==> src/rtl/mod_updown_counter.sv <==
// -----------------------------------------------------------------------------
// mod_updown_counter
//   Parametrised synchronous modulo-N up/down counter. Every bit is clocked by
//   clk, so count is glitch-free and can be used directly as a bus value.
//   Features: enable, direction, parallel load with clamping, synchronous clear,
//   wrap or saturate at the range ends, cascade carry and a sticky overflow.
//
// Parameters
//   WIDTH     count register width, 1..32
//   MODULUS   count range is 0..MODULUS-1, 2 <= MODULUS <= 2**WIDTH
//   SATURATE  0 = wrap at range ends, 1 = hold at range ends
//
// Ports
//   clk        rising-edge clock for all state
//   rst        asynchronous, active-low reset
//   en         count enable, one step per clk while high
//   up_dn      1 = count up, 0 = count down
//   clr        synchronous clear of count and ovf (highest priority)
//   load       synchronous parallel load of load_val (clamped to MODULUS-1)
//   load_val   value taken on load
//   count      current count (registered)
//   tc         terminal count for the current direction (combinational)
//   carry_out  tc qualified by en and the absence of clr/load; drives the
//              en of the next stage in a cascade
//   ovf        sticky boundary flag, cleared only by clr or rst
// -----------------------------------------------------------------------------
module mod_updown_counter #(
  parameter int              WIDTH    = 8,
  parameter longint unsigned MODULUS  = 256,
  parameter bit              SATURATE = 1'b0
) (
  input  logic             clk,
  input  logic             rst,
  input  logic             en,
  input  logic             up_dn,
  input  logic             clr,
  input  logic             load,
  input  logic [WIDTH-1:0] load_val,
  output logic [WIDTH-1:0] count,
  output logic             tc,
  output logic             carry_out,
  output logic             ovf
);

  // Largest legal count value. When MODULUS == 2**WIDTH this is all ones and
  // the explicit wrap to zero below is the same as the natural adder overflow.
  localparam logic [WIDTH-1:0] MAX_C = WIDTH'(MODULUS - 64'd1);

  logic [WIDTH-1:0] count_q, count_d;
  logic             ovf_q, ovf_d;
  logic             atMax, atZero;
  logic             loadTooBig;

  assign atMax  = (count_q == MAX_C);
  assign atZero = (count_q == '0);

  // Widened compare so the clamp also works when MODULUS is not a power of two
  // and never triggers when every WIDTH-bit value is already legal.
  assign loadTooBig = (64'(load_val) > (MODULUS - 64'd1));

  // tc and carry_out are deliberately unregistered so that every stage of a
  // cascade sees its enable before the same clock edge.
  assign tc        = up_dn ? atMax : atZero;
  assign carry_out = tc & en & ~clr & ~load;

  assign count = count_q;
  assign ovf   = ovf_q;

  always_comb begin
    count_d = count_q;
    ovf_d   = ovf_q;
    if (clr) begin
      count_d = '0;
      ovf_d   = 1'b0;
    end else if (load) begin
      count_d = loadTooBig ? MAX_C : load_val;
    end else if (en) begin
      if (up_dn) begin
        if (atMax) begin
          // Both a wrap and a refused saturating step count as overflow.
          ovf_d   = 1'b1;
          count_d = SATURATE ? MAX_C : '0;
        end else begin
          count_d = count_q + 1'b1;
        end
      end else begin
        if (atZero) begin
          ovf_d   = 1'b1;
          count_d = SATURATE ? '0 : MAX_C;
        end else begin
          count_d = count_q - 1'b1;
        end
      end
    end
  end

  always_ff @(posedge clk or negedge rst) begin
    if (!rst) begin
      count_q <= '0;
      ovf_q   <= 1'b0;
    end else begin
      count_q <= count_d;
      ovf_q   <= ovf_d;
    end
  end

endmodule

==> config.mk <==
export PLATFORM = ihp-sg13g2
export DESIGN_NAME = mod_updown_counter
export DESIGN_NICKNAME = d
export VERILOG_FILES = /design/src/rtl/mod_updown_counter.sv
export SDC_FILE = /design/constraint.sdc
export NUM_CORES = 1
export LEC_CHECK = 0
export BUFFER_PORTS_ARGS = -buffer_cell sg13g2_buf_2
export CAP_MARGIN = 20
export CORE_AREA = 22 22 85 88
export CTS_BUF_LIST = sg13g2_buf_2
export CTS_CLUSTER_SIZE = 4
export DETAILED_ROUTE_END_ITERATION = 7
export DIE_AREA = 0 0 107 110
export GPL_ROUTABILITY_DRIVEN = 0
export SLEW_MARGIN = 15
export SYNTH_ARGS = -nofsm -noshare
export SYNTH_HDL_FRONTEND = slang
export SYNTH_SLANG_ARGS = --single-unit
export TNS_END_PERCENT = 10
==> constraint.sdc <==
create_clock -name clk -period 1.25 [get_ports clk]
set_clock_uncertainty 0.1 [all_clocks]
set_input_delay 0.25 -clock clk [delete_from_list [all_inputs] [get_ports clk]]
set_output_delay 0.25 -clock clk [all_outputs]
set_load 0.005 [all_outputs]
==> metrics.yaml, run 1 <==
outcome: "finished with violations"
violations: "setup timing"
cp.arrival_ns: 0.95
dr_wl_metal4_um: 181
leakage_nw: 152
fin_nets: 152
antenna_left: 0
std_cell_rows: 17
drv_fanout: 0
syn_to_final_growth_pct: 26.1
placed_area_um2: 1590
drive_gt1_share_pct: 27.7
cts_root_buf: "buf_2"
die_x_um: 107
dp_hpwl_um: 2690
dieArea_um2: 11800
setup_viol: 2
postLayoutCellArea_um2: 1680
timing.setup.critical_path_class: "flop to output pin"
drv_cap: 0
cpPeakStageDelay_ns: 0.21
synth-seq-cells: 9
synth_top_cell_area_share_pct: 33.2
synth_commonest_cells: "a21oi_1 (11), nor2_1 (10), dfrbpq_1 (9), nand2_1 (7)"
synth_area_um2: 1330
ys_seq_area_share_pct: 33.2
cts_tree: "done"
viasPerCell: 6.18
required_ns: 0.90
synthFlopType: "dfrbpq_1"
cts_max_level: 1
syn_inst: 90
dieHeight_um: 110
finalNonFillerCells: 137
tightest_slew_ns: 0.194
yosys-top-cells-area: "dfrbpq_1 (33%), a21oi_1 (7.5%), and4_1 (5.5%), nor2_1 (5.5%), nor4_2 (4.9%)"
fmax_mhz: 771
drc: 0
crit_slowest_cell: "dfrbpq_2"
synthMostInstantiatedCell: "a21oi_1"
synth.net_count: 104
end_kind: "output pin"
holdCritPathClass: "primary input to flop"
path_cells: "nor4_2, a22oi_1, nand3b_1, nor2_1, buf_2"
ctsHoldBuffers: 0
wirelength_um: 3480
cts.reportedPaths.clkPinSlew_ns: 0.06
finalWorstSetupSlack_ns: -0.0473
routed-via-count: 847
grt.total_usage_pct: 4.28
fin_crit_sh_pct: 104
clock-sinks: 9
wl_per_cell_um: 25.4
grt_max_degree: 9
antenna_found_initial: 0
ff2ff_setup_slack_ns: 0.04
relSlewSlack_pct: 92.3
startpoint_type: "flop"
dp.cells: 127
start_util_pct: 32.9
worstPathMaxFanout: 3
powerDensity_nw_per_um2: 420
io_pins: 25
clockBufferDepth: 2
synth_top_area_cell: "dfrbpq_1"
first_pass_iters: 4
drt-metal2-wl_um: 1760
diodes: 0
grt_pass1_vias: 812
rsz0062_at_grt: "true"
synth.distinct_cells: 28
core_area_um2: 4040
top_layer: "Metal4"
syn_avg_cell_area_um2: 14.8
n_tap_cell: 0
ys_warn_count: 1
grt_pass1_wl_um: 5350
cts_buffers: 3
period_minus_slack_ns: 1.30
slew_violations: 0
metal3_length_um: 1530
numPortBuffers: 24
globalRouteOverflowTotal: 0
initialDrtViolationCount: 90
peakVddDrop_uv: 3680
clk-insertion-delay-late_ns: 0.16
hold_viol: 0
[final cells by class]
type / instances / area, um^2
clock buffers: 3 / 27.2
clock inverters: 1 / 5.44
fillers: 272 / 2360
inverters: 5 / 27.2
multi-input cells: 71 / 773
flip-flops and latches: 9 / 448
repair buffers: 48 / 396
[where the power goes]
group	total (mW)	switching, mW	internal (mW)
registers	0.427	0.0126	0.414
clock network	0.118	0.0676	0.0502
logic	0.160	0.0834	0.0762
[layer usage]
layer   GRT usage (%)  up-vias
Metal5              0        -
Metal4          0.286        0
Metal3           6.46       35
Metal2           10.9      383
Metal1              -      429
[metrics by stage]
step / worst slack, ns / setup TNS, ns / hold slack [ns] / power, mW / util [%]
after CTS: -0.0382 / -0.0382 / 0.157 / 0.705 / 41.3
after floorplan: 0.125 / 0 / 0.178 / 0.520 / -
final: -0.0473 / -0.0523 / 0.162 / 0.705 / 41.5
after global routing: -0.138 / -0.256 / 0.168 / 0.740 / 41.5
after global placement: -0.0140 / -0.0275 / 0.179 / 0.575 / 39.2
after detailed placement: -0.0387 / -0.0673 / 0.187 / 0.580 / 39.2
[cell families after synthesis]
kind of cell / Yosys count / synth area share, %
buffers and inverters: 10 / 9.14
XOR/XNOR: 5 / 5.46
multiplexers: 2 / 2.73
AND/OR/NAND/NOR: 47 / 37.7
flip-flops: 9 / 33.2
AO/OA/AOI/OAI: 17 / 11.9
[critical path, delay by kind of cell, from the launching register on]
family                 cells  cell delay, ns
AND/OR/NAND/NOR            3            0.38
flip-flops                 1            0.21
AO/OA/AOI/OAI              1            0.12
buffers and inverters      1            0.08
[state kept, by name, summed over array words and instances (netlist names)]
signal  count
count       8
ovf         1
[final timing paths]
path,end,from,depth (start not counted)
hold / removal,count[0],load_val[0],3
max in group asynchronous,count[0],rst,2
setup / recovery,carry_out,count[1],5
hold reg to reg,ovf,ovf,2
setup reg to reg,count[7],count[1],6
min in group asynchronous,count[6],rst,1
[repair_timing]
item	in CTS	in global routing
setup buffers	5	1
setup endpoints to repair	2	4
pin swaps	4	4
gates resized for setup	5	1
[layout by cell type, fill, tap and decap left out]
master,n
nor3_2,1
nor3_1,2
nand4_1,3
nor4_1,2
o21ai_1,4
nand2_1,7
dfrbpq_1,5
nor4_2,3
or4_1,1
buf_2,29
nand2b_1,1
nor2b_1,1
nand3b_1,2
and3_1,1
inv_1,6
nor2_1,10
buf_1,22
a21oi_1,10
or3_1,2
a21oi_2,1
a22oi_1,2
nand3_1,4
xnor2_1,2
xor2_1,3
and2_1,2
mux2_1,2
and4_1,5
dfrbpq_2,4
No activity file was read; power rests on OpenSTA's default activity.
==> run 2: changes to the inputs <==
CORE_AREA = 20 20 83 86   (was 22 22 85 88)
DIE_AREA = 0 0 103 106   (was 0 0 107 110)
==> run 2 against run 1 <==
Effect of this change:
- the run still ends with setup timing unresolved
- register-to-register slack improved by 0.12 ns
- first-iteration DRC count shrank 56%
- count of clock-buffer cells in the layout stayed put
- combinational power fell by 8%
- global-route usage fell by 0.43 points
- utilization rose by 1.9 points
- fmax increased by 2.4%
- sequential share of layout area is 0.73 points higher
- design area down 2.3%
- clock power fell by 3%
- critical path type unchanged
- largest power group unchanged
- highest routed layer unchanged
==> metrics.yaml, run 2 (synthesis gave the netlist of run 1 again) <==
outcome: "finished with violations"
violations: "setup timing"
dp.cells: 126
final_util_pct: 43.4
fmax_mhz: 789
postLayoutCellArea_um2: 1640
final_cell_mix: "buf_2 (27), buf_1 (19), nor2_1 (10), a21oi_1 (10), nand2_1 (7)"
std_cell_rows: 16
cts_root_buf: "buf_2"
cts_buffers: 3
io_pins: 25
clock-sinks: 9
drt-metal2-wl_um: 1520
path_buf_inv: 1
globalRouteOverflowTotal: 0
timing.setup.critical_path_class: "flop to output pin"
placed_area_um2: 1580
clk-insertion-delay-late_ns: 0.16
diodes: 0
slew_violations: 0
grt.total_usage_pct: 3.84
drv_fanout: 0
cp.arrival_ns: 0.92
hold_viol: 0
peakVddDrop_uv: 2250
worstPathMaxFanout: 3
leakage_nw: 137
drv_cap: 0
start_util_pct: 35.2
crit_slowest_cell: "dfrbpq_2"
final_common_cell: "buf_2"
routed-via-count: 771
critPathTopFamily: "simple AND/OR/NAND/NOR gates"
cpPeakStageDelay_ns: 0.21
finalPower_mw: 0.690
cts_max_level: 1
cts_tree: "done"
finalWorstSetupSlack_ns: -0.0166
grt_max_degree: 9
path_cells: "and4_1, a22oi_1, nand3b_1, nor2_1, buf_2"
required_ns: 0.90
fin_hold_ws_ns: 0.150
drc: 0
rsz0062_at_grt: "true"
largest_reg_flops: 8
fin_setup_tns_ns: -0.0166
setup_viol: 1
metal3_length_um: 1410
relSlewSlack_pct: 90.1
initialDrtViolationCount: 40
period_minus_slack_ns: 1.27
dieHeight_um: 106
seq_area_um2: 450
holdCritPathClass: "primary input to asynchronous set/reset pin"
die_x_um: 103
grt_pass1_vias: 779
powerDensity_nw_per_um2: 421
syn_to_final_growth_pct: 23.2
cts.reportedPaths.clkPinSlew_ns: 0.06
wirelength_um: 2970
finalNonFillerCells: 132
tightest_slew_ns: 0.248
grt-busiest-layer: "Metal2"
multi_input_area_um2: 773
use_metal2_pct: 8.78
grt_use_metal3_pct: 6.85
dieArea_um2: 10900
n_tap_cell: 0
fin_crit_sh_pct: 101
numPortBuffers: 24
fin_nets: 147
dp_hpwl_um: 2470
grt_use_metal4_pct: 0
first_pass_iters: 4
antenna_found_initial: 0
ctsHoldBuffers: 0
antenna_left: 0
end_kind: "output pin"
drive_gt1_share_pct: 28.0
wl_per_cell_um: 22.5
viasPerCell: 5.84
startpoint_type: "flop"
dr_wl_metal4_um: 41
clockBufferDepth: 2
nFillCells: 252
core_area_um2: 3770
dp_slack_ns: -0.0212
grt_pass1_wl_um: 4620
run 2: changes by cell type in the layout (fill, tap and decap cells not counted):
cell      delta
buf_2        -2
buf_1        -3
dfrbpq_1     -1
dfrbpq_2     +1
run 2: layout make-up:
cell class | instances | share of cell area (%)
Clock buffer | 3 | 1.66
Clock inverter | 1 | 0.332
Inverter | 5 | 1.66
Multi-Input combinational cell | 71 | 47.2
Sequential cell | 9 | 27.5
Timing Repair Buffer | 43 | 21.7
run 2: routing by layer:
layer	part of all wire (%)	vias up
Metal5	0	-
Metal4	1.4	0
Metal1	-	414
Metal3	47	10
Metal2	51	347
run 2: repair_timing:
| action | 4_1_cts | 5_1_grt |
|---|---|---|
| pin swaps | 2 | 1 |
| resized for setup | 3 | 3 |
| setup buffers | 2 | 0 |
| setup endpoints to repair | 1 | 2 |
run 2: power by group:
part | switching (mW) | internal [mW]
clock | 0.0637 | 0.0501
combinational | 0.0749 | 0.0722
sequential | 0.0133 | 0.416
total | 0.152 | 0.538
run 2: worst reg2reg max path, delay by kind of cell, from the launching register on:
kind                   cells  stage delay, ns
buffers and inverters      1            0.08
DFF                        1            0.21
and+or+nand+nor            4            0.59
run 2: worst paths after layout:
check | start | to | slack (ns) | cells after the start
worst max-delay path | count[2] | carry_out | -0.02 | 5
worst min-delay path | rst | count[0] | 0.15 | 1
min in group clk | clr | count[0] | 0.16 | 2
worst min register to register | ovf | ovf | 0.20 | 2
max in group asynchronous | rst | ovf | 0.59 | 2
worst max register to register | count[1] | count[7] | 0.16 | 5
